$ cat config.mk
export PLATFORM = asap7
export DESIGN_NAME = serial_mag_comp
export DESIGN_NICKNAME = d
export VERILOG_FILES = /design/src/rtl/serial_mag_comp.sv
export SDC_FILE = /design/constraint.sdc
export NUM_CORES = 1
export LEC_CHECK = 0
export BUFFER_PORTS_ARGS = -buffer_cell BUFx2_ASAP7_75t_R
export CORE_AREA = 2 2 10.5 8.2
export CORNER = TC
export DETAILED_ROUTE_END_ITERATION = 12
export DIE_AREA = 0 0 12.5 10.2
export GPL_TIMING_DRIVEN = 1
export HOLD_SLACK_MARGIN = 12.0
export PLACE_DENSITY = 0.77
export SLEW_MARGIN = 20
export SYNTH_ARGS = -nofsm -noshare
export SYNTH_HDL_FRONTEND = slang
export SYNTH_SLANG_ARGS = --single-unit
$ cat constraint.sdc
# times in ps, capacitances in fF
create_clock -name clk -period 294 [get_ports clk]
set_input_delay 14.7 -clock clk [delete_from_list [all_inputs] [get_ports clk]]
set_output_delay 14.7 -clock clk [all_outputs]
set_load 1 [all_outputs]
$ cat src/rtl/serial_mag_comp.sv
// serial_mag_comp: bit-serial MSB-first magnitude comparator with a valid/ready handshake on both sides
// and saturating tallies of the acknowledged outcomes.
module serial_mag_comp #(
  parameter int WIDTH = 4,
  parameter int CNT_W = 8
) (
  input  logic             clk,
  input  logic             rst_n,
  input  logic             clr,
  input  logic             in_valid,
  output logic             in_ready,
  input  logic             in_a,
  input  logic             in_b,
  output logic             res_valid,
  input  logic             res_ready,
  output logic             gt,
  output logic             eq,
  output logic             lt,
  output logic [CNT_W-1:0] cnt_gt,
  output logic [CNT_W-1:0] cnt_eq,
  output logic [CNT_W-1:0] cnt_lt
);
  localparam int CW = (WIDTH > 2) ? $clog2(WIDTH) : 1;
  typedef enum logic {RECV, HOLD} state_t;
  typedef enum logic [1:0] {D_EQ, D_GT, D_LT} dec_t;
  state_t state_q, state_d;
  dec_t dec_q, dec_d;
  logic [CW-1:0] bit_q, bit_d;
  logic [CNT_W-1:0] cnt_gt_q, cnt_gt_d, cnt_eq_q, cnt_eq_d, cnt_lt_q, cnt_lt_d;
  logic in_ready_q, in_ready_d, res_valid_q, res_valid_d;
  logic gt_q, gt_d, eq_q, eq_d, lt_q, lt_d;
  logic acc, ack, last;
  assign acc  = (state_q == RECV) && in_valid;
  assign ack  = (state_q == HOLD) && res_ready;
  assign last = bit_q == CW'(WIDTH - 1);
  always_comb begin
    state_d  = state_q;
    dec_d    = dec_q;
    bit_d    = bit_q;
    cnt_gt_d = cnt_gt_q;
    cnt_eq_d = cnt_eq_q;
    cnt_lt_d = cnt_lt_q;
    if (clr) begin
      state_d  = RECV;
      dec_d    = D_EQ;
      bit_d    = '0;
      cnt_gt_d = '0;
      cnt_eq_d = '0;
      cnt_lt_d = '0;
    end else if (acc) begin
      bit_d   = last ? '0 : bit_q + 1'b1;
      dec_d   = (dec_q == D_EQ && in_a != in_b) ? (in_a ? D_GT : D_LT) : dec_q;
      state_d = last ? HOLD : RECV;
    end else if (ack) begin
      cnt_gt_d = (dec_q == D_GT && !(&cnt_gt_q)) ? cnt_gt_q + 1'b1 : cnt_gt_q;
      cnt_eq_d = (dec_q == D_EQ && !(&cnt_eq_q)) ? cnt_eq_q + 1'b1 : cnt_eq_q;
      cnt_lt_d = (dec_q == D_LT && !(&cnt_lt_q)) ? cnt_lt_q + 1'b1 : cnt_lt_q;
      dec_d    = D_EQ;
      state_d  = RECV;
    end
    in_ready_d  = state_d == RECV;
    res_valid_d = state_d == HOLD;
    gt_d        = (state_d == HOLD) && (dec_d == D_GT);
    eq_d        = (state_d == HOLD) && (dec_d == D_EQ);
    lt_d        = (state_d == HOLD) && (dec_d == D_LT);
  end
  always_ff @(posedge clk or negedge rst_n) begin
    if (!rst_n) begin
      state_q     <= RECV;
      dec_q       <= D_EQ;
      bit_q       <= '0;
      cnt_gt_q    <= '0;
      cnt_eq_q    <= '0;
      cnt_lt_q    <= '0;
      in_ready_q  <= 1'b1;
      res_valid_q <= 1'b0;
      gt_q        <= 1'b0;
      eq_q        <= 1'b0;
      lt_q        <= 1'b0;
    end else begin
      state_q     <= state_d;
      dec_q       <= dec_d;
      bit_q       <= bit_d;
      cnt_gt_q    <= cnt_gt_d;
      cnt_eq_q    <= cnt_eq_d;
      cnt_lt_q    <= cnt_lt_d;
      in_ready_q  <= in_ready_d;
      res_valid_q <= res_valid_d;
      gt_q        <= gt_d;
      eq_q        <= eq_d;
      lt_q        <= lt_d;
    end
  end
  assign in_ready  = in_ready_q;
  assign res_valid = res_valid_q;
  assign gt        = gt_q;
  assign eq        = eq_q;
  assign lt        = lt_q;
  assign cnt_gt    = cnt_gt_q;
  assign cnt_eq    = cnt_eq_q;
  assign cnt_lt    = cnt_lt_q;
endmodule

==> summary.md, run 1 <==
| Metric | Value |
|---|---|
| Critical setup path kind | `reg2reg` |
| Most used routing layer | `M2` |
| Synthesis-stage register bit count | `33` |
| Worst reg2reg setup slack | `23 ps` |
| HP Class | `in2async` |
| Clock Latency Late Sink | `51 ps` |
| Pint | `0.000137 W` |
| Vias in the first global route | `1941` |
| H-tree levels | `2` |
| Rows | `22` |
| Routed via count | `2100` |
| RR Endpoint | `cnt_gt[5]$_DFFE_PN0P_` |
| Fin crit period | `271 ps` |
| Reg-to-Reg Start | `cnt_gt[3]$_DFFE_PN0P_` |
| Status | `completed` |
| Antenna cells | `0` |
| Critical Path RT | `between 300 and 400 ps` |
| Startpoint class of the critical path | `flop` |
| Clock power frac | `49.9%` |
| Sequential cell area fraction in the yosys report | `about 47%` |
| Hold Vio Cnt, Final | `0` |
| Relative slew slack | `a little under three fifths` |
| Worst path bufs/invs | `0` |
| TritonCTS Sinks | `33` |
| CP endpoint kind | `flop` |
| Sequential Power Share | `between 30% and 40%` |
| Final instance area | `between 30 and 40 um^2` |
| Antenna viol nets, final | `0` |
| Largest net degree at the start of global routing | `33` |
| CTS tree | `built` |
| Post-Route WL | `approximately 560 um` |
| Crit path cell chain | `OR4x1 -> OR5x1 -> OR3x1 -> OA211x2` |
| Critical Path AT | `about 320 ps` |
| Area leader, netlist | `DFFASRHQNx1` |
| Setup slack after layout | `23.3 ps` |
| Cell Area, Placed | `between 30 and 40 um^2` |
| Die Width | `12.5 um` |
| Fin Setup TNS | `0 ps` |
| Mapped Cells | `between 150 and 200` |
| Skew final | `4.29 ps` |
| Top-Level Pins | `36` |
| Hold Slack | `14.4 ps` |
| RSZ-0062 raised after global routing | `false` |
| Via density | `roughly 6.4` |
| Synth Warn # | `1` |
| Global-route track usage on M4 | `under 10%` |
| Mapped Area | `26.6 um^2` |
| Final cell count without fillers | `~330` |
| Clock slew at reported path FFs | `30 ps` |
| Synth top area cells | `DFFASRHQNx1 (47%), INVx1 (6.3%), OR4x1 (5.4%)` |
| M3 Usage GRT | `under 10%` |
| CP max stage delay | `just over 70 ps` |
| Syn Area/Cell | `0.136 um^2` |
| Slowest CP cell | `DFFASRHQNx1` |
| Critical Path Fanout Max | `6` |
| Hpwl dp | `between 400 and 500 um` |
| Placed Cells | `307` |
| First-pass GRT wire length | `893 um` |
| Pwr per Cell Area | `approximately 5900 nW/um^2` |
| First drt pass iteration count | `4` |
| Die Y | `~10 um` |
| Fin. max-slew vios | `0` |
| # DRC | `0` |
| Synth cell types | `26` |
| Fin crit share | `92.1%` |
| Core area | `50.0 um^2` |
| Setup violators final | `0` |
| Switching share of power | `30.9%` |
| Inserted Clock Buffers | `5` |
| Routed len/inst | `1.70 um` |
| DR iter-0 viols | `117` |
| Gate power share | `10.9%` |
| Gr usage total | `5.48%` |
| GP Congestion | `0.574` |
| Fmax | `3.69 GHz` |
| Crit path launch | `cnt_gt[3]$_DFFE_PN0P_` |
| Share of cells above drive strength 1 | `31.1%` |
| Max-cap viol count | `0` |
| Die ar. | `roughly 130 um^2` |
| Top Family by Delay on Critical Path | `simple AND/OR/NAND/NOR gates` |
| Fillcell total | `289` |
| Initial core utilization | `between 50% and 60%` |
| Worst IR drop on VDD | `2.53 mV` |
| Grt ovf | `0` |
| Root Driver | `BUFx2` |
| Leak | `around 26 nW` |
| Nets | `around 290` |
| Max clock buf depth | `2` |
| M2 GRT Util | `~13%` |
| Worst R2R Path Depth | `4` |
| Post-place setup slack | `~25 ps` |
| Synth top area share | `47.1%` |
| Area Growth Syn to Fin | `26.7%` |
| Actual slew at the worst max-slew pin | `139 ps` |
| P_sw | `0.0000612 W` |
| IO Port Bufs | `35` |
[synth_stat cells]
master	n
INVx1	38
AND4x1	1
AOI21x1	5
OR2x2	3
XNOR2x2	1
AO21x1	8
OA211x2	11
AND3x1	12
NAND2x1	8
DFFASRHQNx1	33
OR4x1	14
NOR2x1	7
AOI211x1	1
OR3x1	11
AND5x1	2
BUFx6f	2
TIEHIx1	1
OR5x1	9
BUFx2	7
INVx2	2
BUFx3	2
OR4x2	1
NAND3x1	1
OAI21x1	12
AND2x2	1
OA21x2	2
[flip-flops by register name, summed over array words and instances, names as in the netlist]
name       count
cnt_eq         8
dec_q          2
lt             1
eq             1
cnt_gt         8
res_valid      1
cnt_lt         8
in_ready       1
bit_q          2
gt             1
[tightest hold or removal path: stages]
cell and delay [ps]:
BUFx2 13, BUFx2 15, BUFx2 16, BUFx2 17, BUFx2 21
[power by group through the flow]
stage	sequential [W]	clock, W	combinational (W)
5_1_grt	0.0000777	0.000104	0.0000228
4_1_cts	0.0000776	0.0000999	0.0000214
2_1_floorplan	0.0000796	0	0.0000140
3_3_place_gp	0.0000803	0	0.0000184
6_report	0.0000777	0.0000988	0.0000216
3_5_place_dp	0.0000803	0	0.0000185
[repair_timing]
item                      4_1_cts  5_1_grt
hold buffers                   12        0
hold endpoints to repair       43        0
setup buffers                   0        0
gates resized for setup         0        0
[cell families (layout without fill, tap and decap cells)]
family / count (synthesis) / after routing / share of synthesized area [%]
flops: 33 / 33 / 47.1
compound gates: 39 / 39 / 16.3
xor+xnor: 1 / 1 / 0.603
buf+inv: 51 / 107 / 10.4
simple gates: 70 / 70 / 25.5
other cells: 1 / 33 / 0.165
[how the worst max path moves through the flow]
| stage | endpoint | slack [ps] | cells past startpoint |
|---|---|---|---|
| after CTS | cnt_gt[5]$_DFFE_PN0P_ | 25 | 4 |
| after floorplan | cnt_gt[7]$_DFFE_PN0P_ | 27 | 5 |
| after global placement | cnt_gt[7]$_DFFE_PN0P_ | 30 | 4 |
| after detailed placement | cnt_gt[7]$_DFFE_PN0P_ | 25 | 4 |
| after global routing | cnt_gt[5]$_DFFE_PN0P_ | 16 | 4 |
| final | cnt_gt[5]$_DFFE_PN0P_ | 23 | 4 |
[stage by stage]
stage                     utilization, %  total power (W)
after global placement              63.7        0.0000986
after floorplan                        -        0.0000936
final                               67.3         0.000198
after global routing                67.3         0.000205
after detailed placement            63.7        0.0000988
after CTS                           67.3         0.000199
[layer usage]
metal  wire (um)  up-vias
M7             0        -
M6             0        0
M5            16        0
M4            87       22
M3           242      156
M2           209     1109
M1             -      813
[layout make-up]
type	instances	area, um^2	share of cell area, %
Clock buffer	8	0.919	2.73
Timing Repair Buffer	59	4.48	13.3
Multi-Input combinational cell	110	11.3	33.5
Inverter	40	1.78	5.28
Tie cell	33	1.44	4.29
Tap cell	44	1.28	3.81
Sequential cell	33	12.5	37.1
[layout by cell type (no fill, tap or decap), types with 2 or more instances in the layout]
cell type    instances
TIEHIx1             33
OR5x1                9
OR4x1               14
INVx1               38
OR2x2                3
OA211x2             11
OR3x1               11
BUFx3               12
AND5x1               2
NOR2x1               7
INVx2                2
AND3x1              12
AO21x1               8
OAI21x1             12
BUFx2               52
DFFASRHQNx1         33
NAND2x1              8
AOI21x1              5
OA21x2               2
BUFx8                2
(Power assumes the default switching activity.)
==> run 2, diff against run 1 <==
--- a/config.mk
+++ b/config.mk
@@ -6,13 +6,12 @@
 export NUM_CORES = 1
 export LEC_CHECK = 0
 export BUFFER_PORTS_ARGS = -buffer_cell BUFx2_ASAP7_75t_R
-export CORE_AREA = 2 2 10.5 8.2
+export CORE_AREA = 2 2 11.9 9.2
 export CORNER = TC
 export DETAILED_ROUTE_END_ITERATION = 12
-export DIE_AREA = 0 0 12.5 10.2
+export DIE_AREA = 0 0 13.9 11.2
 export GPL_TIMING_DRIVEN = 1
 export HOLD_SLACK_MARGIN = 12.0
-export PLACE_DENSITY = 0.77
 export SLEW_MARGIN = 20
 export SYNTH_ARGS = -nofsm -noshare
 export SYNTH_HDL_FRONTEND = slang
==> summary.md, run 2 (synthesis gave the netlist of run 1 again) <==
| Metric | Value |
|---|---|
| DR iter-0 viols | `118 (+0.85%)` |
| Status | `completed` |
| Hold path start | `in_valid` |
| Startpoint class of the critical path | `flop` |
| Commonest cells after routing, fill and taps aside | `BUFx2 (54), INVx1 (38), DFFASRHQNx1 (33), TIEHIx1 (33), OR4x1 (14)` |
| Area Growth Syn to Fin | `27.0%` |
| CTS resizes | `0 (unchanged)` |
| Die Width | `13.9 um (+11%)` |
| Post-Route WL | `579 um (+4.3%)` |
| TritonCTS Sinks | `33 (unchanged)` |
| H-tree levels | `2 (unchanged)` |
| Nets | `290 (+0.35%)` |
| CP max stage delay | `93 ps (+21 ps)` |
| # Post-CTS Setup Buffers | `0 (unchanged)` |
| Share of cells above drive strength 1 | `31.3% (+0.24 points)` |
| IO Port Bufs | `35 (unchanged)` |
| Fmax | `3.64 GHz (-1.5%)` |
| Fin crit period | `275 ps (+4.09 ps)` |
| Worst reg2reg setup slack | `19 ps (-4 ps)` |
| Actual slew at the worst max-slew pin | `141 ps (+1.55 ps)` |
| Root Driver | `BUFx2` |
| Reg-to-Reg Start | `dec_q[1]$_DFF_PN0_` |
| Clock Latency Late Sink | `53 ps (about the same)` |
| Antenna cells | `0 (unchanged)` |
| Clock slew at reported path FFs | `34 ps (+4 ps)` |
| Grt ovf | `0 (unchanged)` |
| Worst hold endpoint | `bit_q[0]$_DFFE_PN0P_` |
| Skew final | `5.56 ps (+1.27 ps)` |
| Vias in the first global route | `1829 (-5.8%)` |
| RSZ-0062 raised after global routing | `false` |
| Max clock buf depth | `2 (unchanged)` |
| HP Class | `in2reg` |
| # DRC | `0 (unchanged)` |
| First drt pass iteration count | `2 (-2)` |
| Gr usage total | `4.46% (-1.0 points)` |
| Leak | `25.7 nW (-1.5%)` |
| Setup violators final | `0 (unchanged)` |
| Critical Path Fanout Max | `9 (+3)` |
| Critical Path RT | `334 ps (-7 ps)` |
| Max-cap viol count | `0 (unchanged)` |
| Die ar. | `156 um^2 (+22%)` |
| Total power | `0.000180 W (-9.3%)` |
| Antenna viol nets, final | `0 (unchanged)` |
| Hold Slack | `18.1 ps (+3.67 ps)` |
| Worst R2R Path Depth | `6 (+2)` |
| Inserted Clock Buffers | `5 (unchanged)` |
| CP endpoint kind | `flop` |
| Critical Path AT | `314 ps (-3 ps)` |
| RR Endpoint | `lt$_DFF_PN0_` |
| GP Congestion | `0.531 (-7.4%)` |
| CTS tree | `built` |
| Multi-input gate area | `11.3 um^2 (unchanged)` |
| First-pass GRT wire length | `906 um (+1.5%)` |
| Top-Level Pins | `36 (unchanged)` |
| Relative slew slack | `56.1% (-0.49 points)` |
| Largest net degree at the start of global routing | `33 (unchanged)` |
| Fin Setup TNS | `0 ps (unchanged)` |
| Fin. max-slew vios | `0 (unchanged)` |
| Pwr per Cell Area | `5320 nW/um^2 (-9.5%)` |
| Worst Hold Depth | `5` |
| Routed len/inst | `1.72 um (+1.5%)` |
| Register area | `12.5 um^2 (unchanged)` |
| Rows | `26 (+18%)` |
| Worst IR drop on VDD | `1.77 mV (-30%)` |
| Post-place setup slack | `24.5 ps (-1.02 ps)` |
| Crit path cell chain | `NAND2x1 -> OR5x1 -> BUFx2 -> OA21x2 -> INVx1 -> AND3x1` |
| Routed via count | `2098 (-0.095%)` |
| Fin crit share | `93.4% (+1.4 points)` |
| Die Y | `11.2 um (+9.8%)` |
| Commonest non-fill, non-tap cell in the layout | `BUFx2` |
| Hold Vio Cnt, Final | `0 (unchanged)` |
| Initial core utilization | `38.5% (-15 points)` |
| Critical setup path kind | `reg2reg` |
| Hpwl dp | `419 um (+1.3%)` |
| Via density | `6.24 (-2.8%)` |
| Slowest CP cell | `DFFASRHQNx1` |
| Setup slack after layout | `19.3 ps (-4.09 ps)` |
| Core area | `69.0 um^2 (+38%)` |
| Fillcell total | `399 (+38%)` |
## run 2: changes by cell type in the layout (fill, tap and decap cells not counted)
cell / change
BUFx10: -1
BUFx2: +2
BUFx3: -1
BUFx8: -1
INVx3: +1
INVx4: +1
## run 2: worst max-delay path by stage
stage,startpoint,end,slack (ps)
3_5_place_dp,cnt_gt[3]$_DFFE_PN0P_,cnt_gt[7]$_DFFE_PN0P_,24
4_1_cts,dec_q[1]$_DFF_PN0_,lt$_DFF_PN0_,18
5_1_grt,dec_q[1]$_DFF_PN0_,lt$_DFF_PN0_,8
2_1_floorplan,cnt_gt[2]$_DFFE_PN0P_,cnt_gt[7]$_DFFE_PN0P_,27
3_3_place_gp,cnt_gt[3]$_DFFE_PN0P_,cnt_gt[7]$_DFFE_PN0P_,30
6_report,dec_q[1]$_DFF_PN0_,lt$_DFF_PN0_,19
## run 2: critical path, delay by kind of cell, from the launching register on
family                 cells  cell delay, ps
AOI/OAI and AO/OA          1              19
buffers and inverters      2              32
and+or+nand+nor            3             118
DFF                        1              93
## run 2: layout make-up
cell class / count / share of cell area (%)
clock buffers: 6 / 1.60
tie cells: 33 / 4.28
multi-input cells: 110 / 33.4
repair buffers: 60 / 13.4
clock inverters: 2 / 0.475
well taps: 52 / 4.49
inverters: 40 / 5.27
flip-flops and latches: 33 / 37.1
## run 2: timing repair
action / CTS / global route
hold buffers: 14 / 0
hold endpoints to repair: 43 / 0
endpoints found under the setup margin: 0 / 0
## run 2: stage by stage
| stage | utilization, % | std cells | area (um^2) |
|---|---|---|---|
| 2_1_floorplan | - | 227 | 28.0 |
| 3_3_place_gp | 46.4 | 314 | 32.0 |
| 3_5_place_dp | 46.4 | 314 | 32.0 |
| 4_1_cts | 48.9 | 336 | 33.8 |
| 5_1_grt | 48.9 | 336 | 33.8 |
| 6_report | 48.9 | 336 | 33.8 |
## run 2: power by group
group / internal, W / switching, W / total (W)
Clock: 0.0000317 / 0.0000484 / 0.0000801
Sequential: 0.0000756 / 0.00000188 / 0.0000775
Combinational: 0.00000727 / 0.0000147 / 0.0000220
Total: 0.000115 / 0.0000649 / 0.000180
## run 2: routing by layer
metal  GRT usage (%)  up-vias  share of wire (%)  wire length [um]
M4              2.34       19                 10                59
M3              7.76      109                 44               257
M2              10.8     1155                 43               251
M1                 -      815                  -                 -
M7                 0        -                  0                 0
M5             0.902        0                1.9                11
M6                 0        0                  0                 0
==> run 3, diff against run 2 <==
--- a/config.mk
+++ b/config.mk
@@ -12,6 +12,7 @@
 export DIE_AREA = 0 0 13.9 11.2
 export GPL_TIMING_DRIVEN = 1
 export HOLD_SLACK_MARGIN = 12.0
+export MAX_ROUTING_LAYER = M5
 export SLEW_MARGIN = 20
 export SYNTH_ARGS = -nofsm -noshare
 export SYNTH_HDL_FRONTEND = slang
==> summary.md, run 3 (synthesis gave the netlist of run 1 again) <==
| Metric | Value |
|---|---|
| Status | `completed` |
| Rows | `26 (unchanged)` |
| Initial core utilization | `38.5% (unchanged)` |
| Actual slew at the worst max-slew pin | `148 ps (+7.18 ps)` |
| Clock Latency Late Sink | `52 ps (about the same)` |
| Critical setup path kind | `reg2reg` |
| Gr usage total | `5.89% (+1.4 points)` |
| CP max stage delay | `70 ps (-22 ps)` |
| Die Width | `13.9 um (unchanged)` |
| Post-layout util | `48.6% (-0.34 points)` |
| Fin Setup TNS | `0 ps (unchanged)` |
| H-tree levels | `2 (unchanged)` |
| Fin crit share | `90.6% (-2.9 points)` |
| Critical Path RT | `342 ps (+9 ps)` |
| Top Family by Delay on Critical Path | `simple AND/OR/NAND/NOR gates` |
| RSZ-0062 raised after global routing | `false` |
| CP endpoint kind | `flop` |
| HP Class | `in2async` |
| Cell Area, Placed | `32.0 um^2 (unchanged)` |
| Nets | `288 (-0.69%)` |
| Fin. max-slew vios | `0 (unchanged)` |
| Hold Vio Cnt, Final | `0 (unchanged)` |
| Leak | `25.4 nW (-1.2%)` |
| TritonCTS Sinks | `33 (unchanged)` |
| Fmax | `3.76 GHz (+3.2%)` |
| Setup violators final | `0 (unchanged)` |
| Critical Path Fanout Max | `6 (-3)` |
| Area Growth Syn to Fin | `26.1%` |
| Routed via count | `2063 (-1.7%)` |
| # DRC | `0 (unchanged)` |
| Antenna cells | `0 (unchanged)` |
| Fillcell total | `410 (+2.8%)` |
| Max-cap viol count | `0 (unchanged)` |
| Worst IR drop on VDD | `1.59 mV (-10%)` |
| DR iter-0 viols | `57 (-52%)` |
| Largest net degree at the start of global routing | `33 (unchanged)` |
| Routed len/inst | `1.72 um (about the same)` |
| Worst path bufs/invs | `0 (-2)` |
| Commonest non-fill, non-tap cell in the layout | `BUFx2` |
| Hpwl dp | `418 um (-0.14%)` |
| Core area | `69.0 um^2 (unchanged)` |
| Startpoint class of the critical path | `flop` |
| Grt ovf | `0 (unchanged)` |
| First-pass GRT wire length | `912 um (+0.66%)` |
| Relative slew slack | `53.8% (-2.2 points)` |
| Pwr per Cell Area | `5220 nW/um^2 (-1.9%)` |
| Reg-to-Reg Start | `cnt_gt[0]$_DFFE_PN0P_` |
| Crit path cell chain | `OR4x1 -> OR5x1 -> OR3x1 -> OA211x2` |
| Max clock buf depth | `2 (unchanged)` |
| Crit. path cell count | `4 (-2)` |
| Commonest cells after routing, fill and taps aside | `BUFx2 (53), INVx1 (38), DFFASRHQNx1 (33), TIEHIx1 (33), OR4x1 (14)` |
| Critical Path AT | `315 ps (about the same)` |
| Clock slew at reported path FFs | `31 ps (-4 ps)` |
| First drt pass iteration count | `3 (+1)` |
| Slowest CP cell | `OR5x1` |
| RR Endpoint | `cnt_gt[5]$_DFFE_PN0P_` |
| Final instance area | `33.5 um^2 (-0.69%)` |
| Skew final | `4.35 ps (-1.21 ps)` |
| Die Y | `11.2 um (unchanged)` |
| Die ar. | `156 um^2 (unchanged)` |
| Root Driver | `BUFx2` |
| Post-Route WL | `574 um (-0.86%)` |
| Worst reg2reg setup slack | `28 ps (+8 ps)` |
| Vias in the first global route | `1861 (+1.7%)` |
| Inserted Clock Buffers | `5 (unchanged)` |
| Top-Level Pins | `36 (unchanged)` |
| # Post-CTS Setup Buffers | `0 (unchanged)` |
| Worst R2R Path Depth | `4 (-2)` |
| CTS tree | `built` |
| Antenna viol nets, final | `0 (unchanged)` |
| IO Port Bufs | `35 (unchanged)` |
| GP Congestion | `0.582 (+9.5%)` |
| Via density | `6.20 (-0.78%)` |
| Fin crit period | `266 ps (-8.46 ps)` |
| Share of cells above drive strength 1 | `30.6% (-0.73 points)` |
==> run 3: cell types whose count changed in the layout (fill, tap and decap cells not counted) <==
cell   before  now
INVx4       1    0
BUFx2      54   53
INVx3       1    0
==> run 3: layer usage <==
layer,wire length (um),vias to the layer above,GRT usage [%]
M1,-,810,-
M2,245,1108,10.9
M3,243,124,7.80
M4,64,21,2.29
M5,19,0,1.19
M6,0,0,-
M7,0,-,-
==> run 3: final cells by class <==
cell class              instances  area, um^2  area share (%)
inverters                      40        1.78            5.31
clock buffers                   7       0.612            1.83
well taps                      52        1.52            4.52
repair buffers                 58        4.39            13.1
flip-flops and latches         33        12.5            37.3
multi-input cells             110        11.3            33.6
tie cells                      33        1.44            4.31
==> run 3: power breakdown <==
part           internal [W]  leakage [nW]  switching [W]
clock network     0.0000320         0.648      0.0000437
logic            0.00000701          20.0      0.0000146
registers         0.0000757          4.73     0.00000189
total              0.000115          25.4      0.0000602
==> run 3: tightest hold or removal path, stage by stage <==
cell	delay [ps]
BUFx2	13
BUFx2	15
BUFx2	16
BUFx2	17
BUFx2	20
==> run 3: what timing repair did <==
item                       4_1_cts  5_1_grt
hold buffers                    12        0
hold endpoints to repair        43        0
setup endpoints to repair        0        0
resized for setup                0        0
==> run 3: stage by stage <==
stage	worst slack, ps	total power [W]	cells	hold slack (ps)
global placement	29.6	0.0000990	314	46.0
floorplan	27.5	0.0000936	227	-12.0
global route	20.5	0.000182	333	14.7
CTS	28.0	0.000176	333	13.4
finish	27.7	0.000175	333	14.9
detailed placement	26.5	0.0000991	314	46.2
==> run 3: worst max-delay path by stage <==
stage / from / endpoint / slack, ps
after floorplan: cnt_gt[2]$_DFFE_PN0P_ / cnt_gt[7]$_DFFE_PN0P_ / 27
final: cnt_gt[0]$_DFFE_PN0P_ / cnt_gt[5]$_DFFE_PN0P_ / 28
after CTS: cnt_gt[0]$_DFFE_PN0P_ / cnt_gt[5]$_DFFE_PN0P_ / 28
after global routing: cnt_gt[0]$_DFFE_PN0P_ / cnt_gt[7]$_DFFE_PN0P_ / 21
after detailed placement: cnt_gt[3]$_DFFE_PN0P_ / cnt_gt[7]$_DFFE_PN0P_ / 26
after global placement: cnt_gt[3]$_DFFE_PN0P_ / cnt_gt[7]$_DFFE_PN0P_ / 30
